`src/rtl/ui_entry_ctrl.sv`:
```
// ui_entry_ctrl: hex digit entry controller for a front-panel display.
// Collects key-press digits into a shift register, supports backspace,
// clear-on-next-digit arming, an address view and a stop-triggered clear.
// Optional build macro UI_ADDR_FOLLOW_EN: while in the address view the
// display tracks the addr input every cycle; undefined, disp holds.
module ui_entry_ctrl #(
  parameter int DIGITS = 6,
  parameter int ADDR_W = 16
) (
  input  logic                         clk,
  input  logic                         rst_n,
  input  logic [15:0]                  keys,
  input  logic                         b_bksp,
  input  logic                         b_load,
  input  logic                         b_inc,
  input  logic                         b_dec,
  input  logic                         stopped,
  input  logic                         clear_disp,
  input  logic [ADDR_W-1:0]            addr,
  output logic [4*DIGITS-1:0]          disp,
  output logic                         disp_valid,
  output logic [$clog2(DIGITS+1)-1:0]  n_digits,
  output logic                         ovf
);

  localparam int DW = 4 * DIGITS;
  localparam int CW = $clog2(DIGITS + 1);

  localparam logic [1:0] ST_ENTRY = 2'd0;
  localparam logic [1:0] ST_ARMED = 2'd1;
  localparam logic [1:0] ST_ADDR  = 2'd2;

  logic [1:0]    state_q, state_d;
  logic [DW-1:0] disp_q, disp_d;
  logic [CW-1:0] cnt_q, cnt_d;
  logic          ovf_q, ovf_d;
  logic          stop_q;
  // Low for the first edge after reset release so a stopped level that is
  // already high at release is not mistaken for a fresh halt.
  logic          live_q;

  logic          stop_evt;
  logic          key_evt;
  logic [3:0]    digit;
  logic          cnt_full;

  // b_inc/b_dec only keep the address view; they carry no other action here.
`ifdef UI_ADDR_FOLLOW_EN
  logic          unused_ok;
  assign unused_ok = &{1'b0, b_inc, b_dec};
  logic [DW-1:0] addr_ext;
  // Zero-extend addr to the display width.
  always_comb begin
    addr_ext = '0;
    addr_ext[ADDR_W-1:0] = addr;
  end
`else
  logic          unused_ok;
  assign unused_ok = &{1'b0, b_inc, b_dec, addr};
`endif

  assign stop_evt = stopped & ~stop_q & live_q;
  assign key_evt  = |keys;
  assign cnt_full = (cnt_q == CW'(DIGITS));

  // Lowest-index set key wins when several are pressed together.
  always_comb begin
    digit = 4'h0;
    for (int i = 15; i >= 0; i--) begin
      if (keys[i]) digit = 4'(i);
    end
  end

  // Event priority: stop > key > backspace > load; clear_disp arms on the side.
  always_comb begin
    state_d = state_q;
    disp_d  = disp_q;
    cnt_d   = cnt_q;
    ovf_d   = ovf_q;
    if (stop_evt) begin
      disp_d  = '0;
      cnt_d   = '0;
      ovf_d   = 1'b0;
      state_d = ST_ENTRY;
    end else if (key_evt) begin
      if (state_q == ST_ARMED) begin
        disp_d = '0;
        disp_d[3:0] = digit;
        cnt_d  = CW'(1);
        ovf_d  = 1'b0;
      end else begin
        disp_d = {disp_q[DW-5:0], digit};
        cnt_d  = cnt_full ? cnt_q : cnt_q + CW'(1);
        ovf_d  = ovf_q | cnt_full;
      end
      state_d = ST_ENTRY;
    end else begin
      if (b_bksp) begin
        if (state_q == ST_ENTRY) begin
          disp_d = {4'h0, disp_q[DW-1:4]};
          cnt_d  = (cnt_q == '0) ? cnt_q : cnt_q - CW'(1);
        end
      end else if (b_load) begin
        state_d = ST_ADDR;
        cnt_d   = '0;
      end else if (state_q == ST_ADDR) begin
`ifdef UI_ADDR_FOLLOW_EN
        disp_d = addr_ext;
`endif
      end
      // Arming overrides the load's ADDR target but not its count clear.
      if (clear_disp) state_d = ST_ARMED;
    end
  end

  // State registers with asynchronous active-low reset.
  always_ff @(posedge clk or negedge rst_n) begin
    if (!rst_n) begin
      state_q <= ST_ENTRY;
      disp_q  <= '0;
      cnt_q   <= '0;
      ovf_q   <= 1'b0;
      stop_q  <= 1'b0;
      live_q  <= 1'b0;
    end else begin
      state_q <= state_d;
      disp_q  <= disp_d;
      cnt_q   <= cnt_d;
      ovf_q   <= ovf_d;
      stop_q  <= stopped;
      live_q  <= 1'b1;
    end
  end

  assign disp       = disp_q;
  assign n_digits   = cnt_q;
  assign ovf        = ovf_q;
  assign disp_valid = !((state_q == ST_ARMED) && (cnt_q == '0));

endmodule
```
`config.mk`:
```
export PLATFORM = ihp-sg13g2
export DESIGN_NAME = ui_entry_ctrl
export DESIGN_NICKNAME = d
export VERILOG_FILES = /design/src/rtl/ui_entry_ctrl.sv
export SDC_FILE = /design/constraint.sdc
export NUM_CORES = 1
export LEC_CHECK = 0
export ABC_AREA = 1
export BUFFER_PORTS_ARGS = -buffer_cell sg13g2_buf_2
export CORE_MARGIN = 20
export CORE_UTILIZATION = 45
export CTS_CLUSTER_SIZE = 5
export DETAILED_ROUTE_END_ITERATION = 6
export HOLD_SLACK_MARGIN = 0.08
export PLACE_DENSITY_LB_ADDON = 0.3
export SKIP_LAST_GASP = 1
export SYNTH_ARGS = -nofsm -noshare
export SYNTH_HDL_FRONTEND = slang
export SYNTH_SLANG_ARGS = --single-unit
```
`constraint.sdc`:
```
create_clock -name clk -period 1.3 [get_ports clk]
set_input_delay 0.26 -clock clk [delete_from_list [all_inputs] [get_ports clk]]
set_output_delay 0.26 -clock clk [all_outputs]
set_load 0.005 [all_outputs]
```
; ---- After elaboration in Yosys (flattened, before gate mapping)
; Index checks and enable logic that the tools add are counted.
[word_totals]
rom_bits = 0
regBits = 32
in_bits = 40
latchBits = 0
n_memories = 0
output_inout_bits = 29
ramBits = 0
[op_classes]
n_eq_ne = 6
muxes = 37
reduce_logical = 13
bitwise_logic = 4
order_cmp = 0
multipliers = 0
add_sub_neg = 2
div_mod_pow = 0
shifts = 0
[ops]
columns = cell, count
row1 = 2-to-1 mux 24 bit, 5
row2 = 2-to-1 mux 4 bit, 16
row3 = 2-to-1 mux 3 bit, 8
row4 = OR reduction 16 bit, 1
row5 = 2-to-1 mux 2 bit, 5
row6 = "inequality test 4 x 1 -> 1 bit, second input constant", 2
row7 = nonzero test 4 bit, 2
row8 = nonzero test 3 bit, 2
row9 = "inequality test 4 x 3 -> 1 bit, second input constant", 1
row10 = "inequality test 4 bit, second input constant", 1
row11 = AND reduction 2 bit, 2
row12 = AND reduction 4 bit, 1
row13 = "adder 3 x 1 -> 3 bit, second input constant", 1
row14 = "equality test 3 bit, second input constant", 1
row15 = logical NOT 3 bit, 1
row16 = 2-to-1 mux 1 bit, 3
row17 = "subtractor 3 x 1 -> 3 bit, second input constant", 1
row18 = AND 1 bit, 2
row19 = "equality test 2 x 1 -> 1 bit, second input constant", 1
row20 = logical NOT 2 bit, 1
row21 = nonzero test 2 bit, 1
row22 = logical AND 1 bit, 1
row23 = logical NOT 1 bit, 1
row24 = NOT 1 bit, 1
row25 = OR 1 bit, 1

; ---- Longest topological paths before layout
; Gate-level depths: netlist of the first run.
[logic_depth]
depth_word = 19
mapped_depth = 17
ltp_nobuf = 17

; ---- Worst setup path before layout of the first run
; OpenSTA, ideal clock, no wires.
[synth_timing]
path_kind = input port to flip-flop
from = in keys[8]
to = reg disp_q[14] (netlist: disp[14])
path_stages = 10
arrival_time_ns = 1.174
path_slack_ns = -0.003
n_path_buf = 1
path_cell_list = inv_1 nand3_1 nor2_1 nand3b_1 nor2_2 inv_1 nor2_2 buf_2 nand2_1 o21ai_1
[synth_via]
elab_chain_len = 3
word_cells_on_any_way = 6
classes_between = mux: 2 / reduce/logical: 4
[synth_lines]
columns = element, line_no
row1 = from (decl), 12  ; input logic [15:0] keys,
row2 = OR reduction 16 bit (*), 63  ; assign key_evt = |keys;
row3 = nonzero test 3 bit (no line) or 2-to-1 mux 24 bit (tied branches), n/a
row4 = AND reduction 2 bit (no line) or 2-to-1 mux 24 bit (tied branches), n/a
row5 = to (signal assigned), 127  ; disp_q <= disp_d;
row6 = to (decl), 34  ; logic [DW-1:0] disp_q, disp_d;
; Mark *: on every way between the ends. The rest lies on a longest branch, timed or not.
; A chain may end at the register's enable or synchronous reset.

; ---- Worst setup path in the final report of the first run
[layout_timing]
from = in keys[11]
to = reg disp_q[15] (netlist: disp[15])
; The elaborated chain is that of the path after synthesis.

==> results of run 1 <==
worst max path at each step:
stage                                 to
floorplan           disp[23]$_DFFE_PN0P_
global placement     disp[5]$_DFFE_PN0P_
detailed placement  disp[15]$_DFFE_PN0P_
CTS                 disp[15]$_DFFE_PN0P_
global route         disp[5]$_DFFE_PN0P_
finish              disp[15]$_DFFE_PN0P_
power by group:
part | total [mW] | internal, mW | switching (mW)
Combinational | 0.376 | 0.185 | 0.191
Sequential | 1.51 | 1.45 | 0.0549
Clock | 0.478 | 0.253 | 0.225
repair_timing:
item | in CTS | in global routing
setup buffers | 0 | 1
resized for setup | 0 | 1
setup endpoints to repair | 0 | 25
registers in the layout, indices dropped and copies added, names as in the netlist:
name      flops
disp         24
live_q        1
n_digits      3
ovf           1
state_q       2
stop_q        1
cell families (layout without fill, tap and decap cells):
family,after synthesis,in the layout
xor gates and xnor gates,2,2
other,1,1
DFF,32,32
and+or+nand+nor,79,79
buffers and inverters,39,147
AOI/OAI and AO/OA,57,57
critical path: stages:
cell	delay (ns)
buf_2	0.06
nor2_2	0.06
nand3_1	0.11
nor2_2	0.10
nand3b_1	0.12
nor2_2	0.10
inv_1	0.09
nor2_2	0.11
buf_8	0.11
buf_8	0.08
nand2_1	0.04
o21ai_1	0.05
metal layers:
metal | global-route usage [%] | share of wire (%) | up-vias
Metal1 | - | - | 944
Metal5 | 0 | 0 | -
Metal2 | 16.3 | 55 | 718
Metal3 | 10.0 | 44 | 17
Metal4 | 0 | 1.5 | 0
synthesized netlist by cell type:
master | number | share of area (%)
a21oi_1 | 9 | 2.7
a221oi_1 | 1 | 0.48
a22oi_1 | 18 | 6.4
and2_1 | 1 | 0.30
buf_1 | 3 | 0.72
buf_2 | 3 | 0.89
dfrbpq_1 | 32 | 52
inv_1 | 32 | 5.7
inv_2 | 1 | 0.24
nand2_1 | 43 | 10
nand2b_1 | 2 | 0.60
nand3_1 | 8 | 2.4
nand3b_1 | 4 | 1.7
nor2_1 | 12 | 2.9
nor2_2 | 4 | 1.4
nor2b_1 | 1 | 0.30
nor3_1 | 2 | 0.60
nor4_1 | 1 | 0.36
nor4_2 | 1 | 0.72
o21ai_1 | 29 | 8.6
tiehi | 1 | 0.24
xnor2_1 | 2 | 0.95
area by class of cell:
cell class,count,area [µm²],share of cell area [%]
sequential,32,1570,38.3
multi-input combinational,138,1240,30.3
timing repair buffer,105,969,23.6
inverter,33,181,4.43
clock buffer,9,131,3.19
tie,1,7.26,0.177
==> impl_metrics.yaml, run 1 <==
route:
  wl_metal3_mm: 2.83
  wl_metal2_mm: 3.57
  vias: 1679
  drtPass1Iterations: 5
  route.detailed.drc: 0
  drtIter0Drc: 74
  drt-wirelength-per-cell_um: 20.4
  routed_via_density: 5.28
  ant_nets: 0
  route.metal4.wl_um: 99
  routed_wirelength_mm: 6.50
power:
  irDropWorstVdd_uv: 3510
  power.total_mw: 2.36
  p_leak_nw: 169
  powerDensity_nw_per_um2: 577
yosys:
  synth-seq-cells: 32
  synth_area_per_cell_um2: 14.5
  synth_xor_xnor_area_share_pct: 0.954
  synth_comb_area_leader: "simple AND/OR/NAND/NOR gates"
  ys_seq_area_share_pct: 51.5
  synth_simple_gate_area_share_pct: 21.5
  synth.area.mux_share_pct: 0
  yosysWarnings: 1
  synth_cells: 210
  synth_area_um2: 3040
  synth-compound-area-share_pct: 18.2
  syn_nets: 250
  yosysUniqueCellTypes: 22
grt:
  grt_pass1_vias: 1731
  antenna_found_initial: 0
  grt.total_usage_pct: 6.38
  grt_pass1_wl_mm: 10.3
  grt_max_degree: 9
  overflow: 0
place:
  pre_cts_ws_ns: -0.196
  dp_hpwl_mm: 5.25
  io_buffers: 50
  placed_area_um2: 3960
  gp_congestion: 0.527
  placed_cells: 308
sta:
  tightest_slew_ns: 0.235
  final_max_slew_viol_count: 0
  fin_crit_ns: 1.23
  skew_ns: 0.00563
  fin_tns_setup_ns: 0
  relSlewSlack_pct: 90.6
  finalSetupViolations: 0
  hold_ws_ns: 0.136
  period_share_pct: 95.0
  fin_ws_ns: 0.0652
  drv_fanout: 0
  fmax_mhz: 810
  hold_viol: 0
floorplan:
  die_w_um: 122
  ioPinCount: 69
  fp.dieH_um: 122
  rows: 21
  num_tap_cells: 0
  start_util_pct: 47.0
  die-area_um2: 14900
  core_um2: 6480
worst_setup_path:
  startpoint: "keys[11]"
  cp-start-kind: "input pin"
  reg2reg_depth: 10
  r2r_start: "stop_q$_DFF_PN0_"
  crit_path_end_kind: "register"
  crit_type: "in2reg"
  critical_path_arrival_ns: 1.31
  reg2reg_to: "disp[15]$_DFFE_PN0P_"
  required_ns: 1.38
  path_max_fanout: 8
  r2r_slack_ns: 0.20
worst_hold_path:
  hold_path.class: "in2reg"
  hp-start: "stopped"
  min_path_cells: 1
  worstHoldEndpoint: "stop_q$_DFF_PN0_"
cts:
  path_clk_slew_ns: 0.04
  ctsHtreeMaxLevel: 3
  clk_path_buf_depth: 2
  holdBufCountCts: 0
  cts_made_buffers: 9
  cts_root_buf: "buf_4"
  cts_tree: "built"
  cts_sinks: 32
  clock_latency_ns: 0.22
cells_and_area:
  layout_common_cells: "buf_2 (52), buf_1 (45), nand2_1 (43)"
  syn2layout_area_growth_pct: 34.6
  num-fill-cells: 370
  final_cell_area_um2: 4100
  final_util_pct: 63.2
  layout-drive-gt1-share_pct: 23.9
  diodes: 0
  mostFrequentLayoutCell: "buf_2"
  stdcell_count: 318
  num-nets-final: 360
run_status:
  status: "finished clean"
run:
  cap_violations: 0
Note: power is estimated with default switching activity, not from simulation.
==> inputs of run 2 (changes only) <==
--- a/config.mk
+++ b/config.mk
@@ -6,11 +6,12 @@
 export NUM_CORES = 1
 export LEC_CHECK = 0
 export ABC_AREA = 1
-export BUFFER_PORTS_ARGS = -buffer_cell sg13g2_buf_2
 export CORE_MARGIN = 20
-export CORE_UTILIZATION = 45
+export CORE_UTILIZATION = 50
+export CTS_BUF_LIST = sg13g2_buf_4
 export CTS_CLUSTER_SIZE = 5
 export DETAILED_ROUTE_END_ITERATION = 6
+export DONT_BUFFER_PORTS = 1
 export HOLD_SLACK_MARGIN = 0.08
 export PLACE_DENSITY_LB_ADDON = 0.3
 export SKIP_LAST_GASP = 1
==> impl_metrics.yaml, run 2 (synthesis gave the netlist of run 1 again) <==
cts:
  clock_latency_ns: 0.21
  clk_path_buf_depth: 2
  ctsHtreeMaxLevel: 3
  postCtsSetupBuffers: 0
  cts_made_buffers: 9
  cts_root_buf: "buf_4"
  cts_tree: "built"
  cts_sinks: 32
  path_clk_slew_ns: 0.04
worst_setup_path:
  r2r_start: "stop_q$_DFF_PN0_"
  cp_cell_sequence: "nor2_2 -> nand3_1 -> nor2_1 -> nand3b_1 -> buf_1 -> nand2_1 -> buf_2 -> inv_2 -> buf_4 -> a22oi_1 -> o21ai_1"
  startpoint: "keys[11]"
  required_ns: 1.39
  path_max_fanout: 6
  crit_type: "in2reg"
  cp-start-kind: "input pin"
  crit_path_top_delay_cell: "nand3b_1"
  crit_path_end_kind: "register"
  critical_path_arrival_ns: 1.21
  critPathMaxStageDelay_ns: 0.14
grt:
  grt.total_usage_pct: 6.32
  grt_max_degree: 33
  grt_pass1_vias: 1460
  grt_pass1_wl_mm: 9.65
  antenna_found_initial: 0
  overflow: 0
sta:
  fmax_mhz: 895
  relSlewSlack_pct: 89.9
  hold_viol: 0
  tightest_slew_ns: 0.254
  skew_ns: 0.00387
  fin_crit_ns: 1.12
  rsz0062_at_grt: "no"
  period_share_pct: 86.0
  hold_ws_ns: 0.142
  drv_fanout: 0
  finalSetupViolations: 0
  fin_ws_ns: 0.183
  final_max_slew_viol_count: 0
cells_and_area:
  area.sequential_um2: 1570
  syn2layout_area_growth_pct: 13.7
  multi_input_area_um2: 1240
  num-nets-final: 289
  largest_reg_flops: 24
  final_util_pct: 61.9
  layout-drive-gt1-share_pct: 10.5
  diodes: 0
  layout_common_cells: "nand2_1 (43), inv_1 (32), dfrbpq_1 (32)"
  num-fill-cells: 301
  mostFrequentLayoutCell: "nand2_1"
floorplan:
  die-area_um2: 13900
  die_w_um: 118
  start_util_pct: 54.5
  rows: 19
  ioPinCount: 69
  core_um2: 5580
  fp.dieH_um: 118
  num_tap_cells: 0
power:
  powerDensity_nw_per_um2: 652
  irDropWorstVdd_uv: 4470
  power.total_mw: 2.26
  p_leak_nw: 149
route:
  routed_wirelength_mm: 6.15
  routed_via_density: 6.06
  drt-wirelength-per-cell_um: 24.9
  route.detailed.drc: 0
  ant_nets: 0
  vias: 1496
  drtIter0Drc: 95
  drtPass1Iterations: 4
place:
  io_buffers: 0
  gp_congestion: 0.514
  pre_cts_ws_ns: -0.0714
  dp_hpwl_mm: 5.03
run:
  cap_violations: 0
worst_hold_path:
  hold_path.class: "in2async"
run_status:
  status: "finished clean"
run 2: final timing paths:
| kind | slack (ns) | cells after the start | endpoint |
|---|---|---|---|
| setup reg to reg | 0.23 | 8 | n_digits[1]$_DFFE_PN0P_ |
| max in group asynchronous | 1.13 | 0 | disp[18]$_DFFE_PN0P_ |
| hold / removal | 0.14 | 0 | state_q[1]$_DFFE_PN0P_ |
| setup / recovery | 0.18 | 11 | disp[13]$_DFFE_PN0P_ |
| hold reg to reg | 0.32 | 2 | disp[22]$_DFFE_PN0P_ |
| min in group clk | 0.18 | 3 | state_q[1]$_DFFE_PN0P_ |
run 2: stage by stage:
stage	cells	instance area (µm²)	TNS, ns
floorplan	210	3050	-0.00227
global placement	237	3310	-0.0831
detailed placement	237	3310	-0.336
CTS	247	3450	0
global route	247	3460	0
finish	247	3460	0
run 2: critical path, delay by kind of cell:
family | cells | cell delay, ns
compound gates | 2 | 0.18
buf+inv | 4 | 0.33
simple gates | 5 | 0.44
run 2: cell type report:
cell class,count,share of cell area [%]
Clock buffer,9,3.78
Inverter,33,5.25
Multi-Input combinational cell,138,35.9
Sequential cell,32,45.3
Tie cell,1,0.210
Timing Repair Buffer,34,9.50
run 2: what timing repair did:
action | in CTS | in global routing
hold endpoints to repair | 1 | 0
hold buffers | 1 | 0
endpoints found under the setup margin | 0 | 2
resized for setup | 0 | 1
run 2: layer usage:
layer	wire [µm]	global-route usage, %	vias to the layer above
Metal1	-	-	795
Metal2	3320	17.7	648
Metal3	2550	8.78	53
Metal4	277	0	0
Metal5	0	0	-
run 2: power by group:
group	internal [mW]	switching, mW	total (mW)
clock	0.252	0.211	0.463
sequential	1.46	0.0710	1.53
combinational	0.112	0.154	0.266
total	1.82	0.436	2.26
==> inputs of run 3 (changes only) <==
--- a/config.mk
+++ b/config.mk
@@ -5,7 +5,6 @@
 export SDC_FILE = /design/constraint.sdc
 export NUM_CORES = 1
 export LEC_CHECK = 0
-export ABC_AREA = 1
 export CORE_MARGIN = 20
 export CORE_UTILIZATION = 50
 export CTS_BUF_LIST = sg13g2_buf_4
==> impl_metrics.yaml, run 3 <==
cells_and_area:
  num-fill-cells: 327
  diodes: 0
  mostFrequentLayoutCell: "dfrbpq_1"
  final_cell_area_um2: 3520
  syn2layout_area_growth_pct: 7.24
  stdcell_count: 237
  layout_common_cells: "dfrbpq_1 (32), o21ai_1 (30), inv_1 (25)"
  num-nets-final: 279
  final_util_pct: 57.8
  layout-drive-gt1-share_pct: 10.1
  largest_reg_flops: 24
worst_setup_path:
  reg2reg_to: "disp[8]$_DFFE_PN0P_"
  path_buf_inv: 1
  path_max_fanout: 8
  r2r_slack_ns: 0.12
  r2r_start: "stop_q$_DFF_PN0_"
  required_ns: 1.38
  crit_type: "reg2reg"
  cp_cell_sequence: "nand3b_1 -> nand2_1 -> nor2_1 -> buf_2 -> nand2_1 -> a22oi_1"
  path_delay_family: "simple AND/OR/NAND/NOR gates"
  crit_path_top_delay_cell: "nor2_1"
  cp-start-kind: "register"
  critical_path_arrival_ns: 1.26
  crit_path_end_kind: "register"
  cpMostUsedCell: "nand2_1"
  reg2reg_depth: 6
  critPathMaxStageDelay_ns: 0.26
worst_hold_path:
  hp-start: "clear_disp"
  min_path_cells: 1
  hold_path.class: "in2reg"
  worstHoldEndpoint: "state_q[1]$_DFFE_PN0P_"
cts:
  postCtsSetupBuffers: 0
  cts_tree: "built"
  cts_sinks: 32
  path_clk_slew_ns: 0.04
  cts_resized: 0
  clock_latency_ns: 0.21
  ctsHtreeMaxLevel: 3
  cts_root_buf: "buf_4"
  cts_made_buffers: 9
  clk_path_buf_depth: 2
yosys:
  syn_nets: 253
  yosysWarnings: 1
  synth.area.top_cells: "dfrbpq_1 (48%), o21ai_1 (8.3%), a22oi_1 (5.9%)"
  yosysUniqueCellTypes: 27
  ys.flop_type: "dfrbpq_1"
  ys_top_cells_by_count: "dfrbpq_1 (32), o21ai_1 (30), inv_1 (25)"
  synth-seq-cells: 32
  synth_top_area_share_pct: 47.7
  yosysMostFrequentCell: "dfrbpq_1"
  synth_cells: 213
  synth_area_um2: 3280
  ys_seq_area_share_pct: 47.7
  yosysTopAreaCell: "dfrbpq_1"
  synth_area_per_cell_um2: 15.4
route:
  drt-wirelength-per-cell_um: 28.6
  routed_wirelength_mm: 6.78
  ant_nets: 0
  vias: 1637
  route.detailed.drc: 0
  routed_via_density: 6.91
  drtIter0Drc: 118
  drtPass1Iterations: 4
floorplan:
  num_tap_cells: 0
  start_util_pct: 53.9
  die_w_um: 121
  fp.dieH_um: 121
  core_um2: 6100
  ioPinCount: 69
  die-area_um2: 14700
  rows: 20
grt:
  grt_pass1_wl_mm: 10.6
  antenna_found_initial: 0
  grt_pass1_vias: 1599
  grt_max_degree: 33
  grt.total_usage_pct: 6.66
  overflow: 0
sta:
  final_max_slew_viol_count: 0
  period_share_pct: 90.6
  relSlewSlack_pct: 87.6
  fin_tns_setup_ns: 0
  fmax_mhz: 849
  fin_crit_ns: 1.18
  skew_ns: 0.00777
  drv_fanout: 0
  hold_ws_ns: 0.106
  hold_viol: 0
  fin_ws_ns: 0.122
  finalSetupViolations: 0
  tightest_slew_ns: 0.311
  rsz0062_at_grt: "no"
place:
  placed_cells: 227
  io_buffers: 0
  gp_congestion: 0.501
  placed_area_um2: 3370
  dp_hpwl_mm: 5.31
  pre_cts_ws_ns: -0.0301
run:
  cap_violations: 0
power:
  p_leak_nw: 180
  power.total_mw: 2.22
  powerDensity_nw_per_um2: 631
  irDropWorstVdd_uv: 5810
run_status:
  status: "finished clean"
-- run 3: changes by cell type in the layout (fill, tap and decap cells not counted), sizes merged, moves of 4 or more --
cell / delta
buf: -9
inv: -8
nand2: -20
or2: +4
nor4: +7
nor3: +6
a21o: +5
nand3: -7
-- run 3: cell type report --
cell class              count  area (µm²)  share of cell area [%]
multi-input cells         145        1430                    40.6
tie cells                   1        7.26                   0.206
clock buffers               9         131                    3.71
repair buffers             25         249                    7.06
flip-flops and latches     32        1570                    44.5
inverters                  25         136                    3.86
-- run 3: per-layer routing --
layer,up-vias,routed length [µm],track usage (%)
Metal1,814,-,-
Metal2,764,3790,17.8
Metal3,57,2780,9.78
Metal4,2,207,0.0331
Metal5,-,3,0
-- run 3: repair_timing --
| action | in CTS | in global routing |
|---|---|---|
| hold buffers | 1 | 0 |
| endpoints found under the setup margin | 0 | 0 |
| hold endpoints to repair | 1 | 0 |
-- run 3: logic make-up (layout without fill, tap and decap cells) --
kind of cell	count (synthesis)	after routing	share of synthesized area, %
AOI/OAI and AO/OA	63	63	18.9
buffers and inverters	35	59	8.45
DFF	32	32	47.7
muxes	3	3	1.66
other	1	1	0.221
and+or+nand+nor	79	79	23.0
-- run 3: worst max path at each step --
stage	start	endpoint	cells after the start
after detailed placement	keys[4]	n_digits[1]$_DFFE_PN0P_	7
after floorplan	keys[4]	disp[21]$_DFFE_PN0P_	6
final	stop_q$_DFF_PN0_	disp[8]$_DFFE_PN0P_	6
after global placement	keys[4]	n_digits[0]$_DFFE_PN0P_	7
after global routing	state_q[1]$_DFFE_PN0P_	disp[8]$_DFFE_PN0P_	6
after CTS	stop_q$_DFF_PN0_	disp[8]$_DFFE_PN0P_	6
-- run 3: power breakdown --
part / total [mW] / switching [mW] / internal [mW]
clock network: 0.472 / 0.219 / 0.253
registers: 1.52 / 0.0744 / 1.44
logic: 0.231 / 0.124 / 0.107
total: 2.22 / 0.417 / 1.80
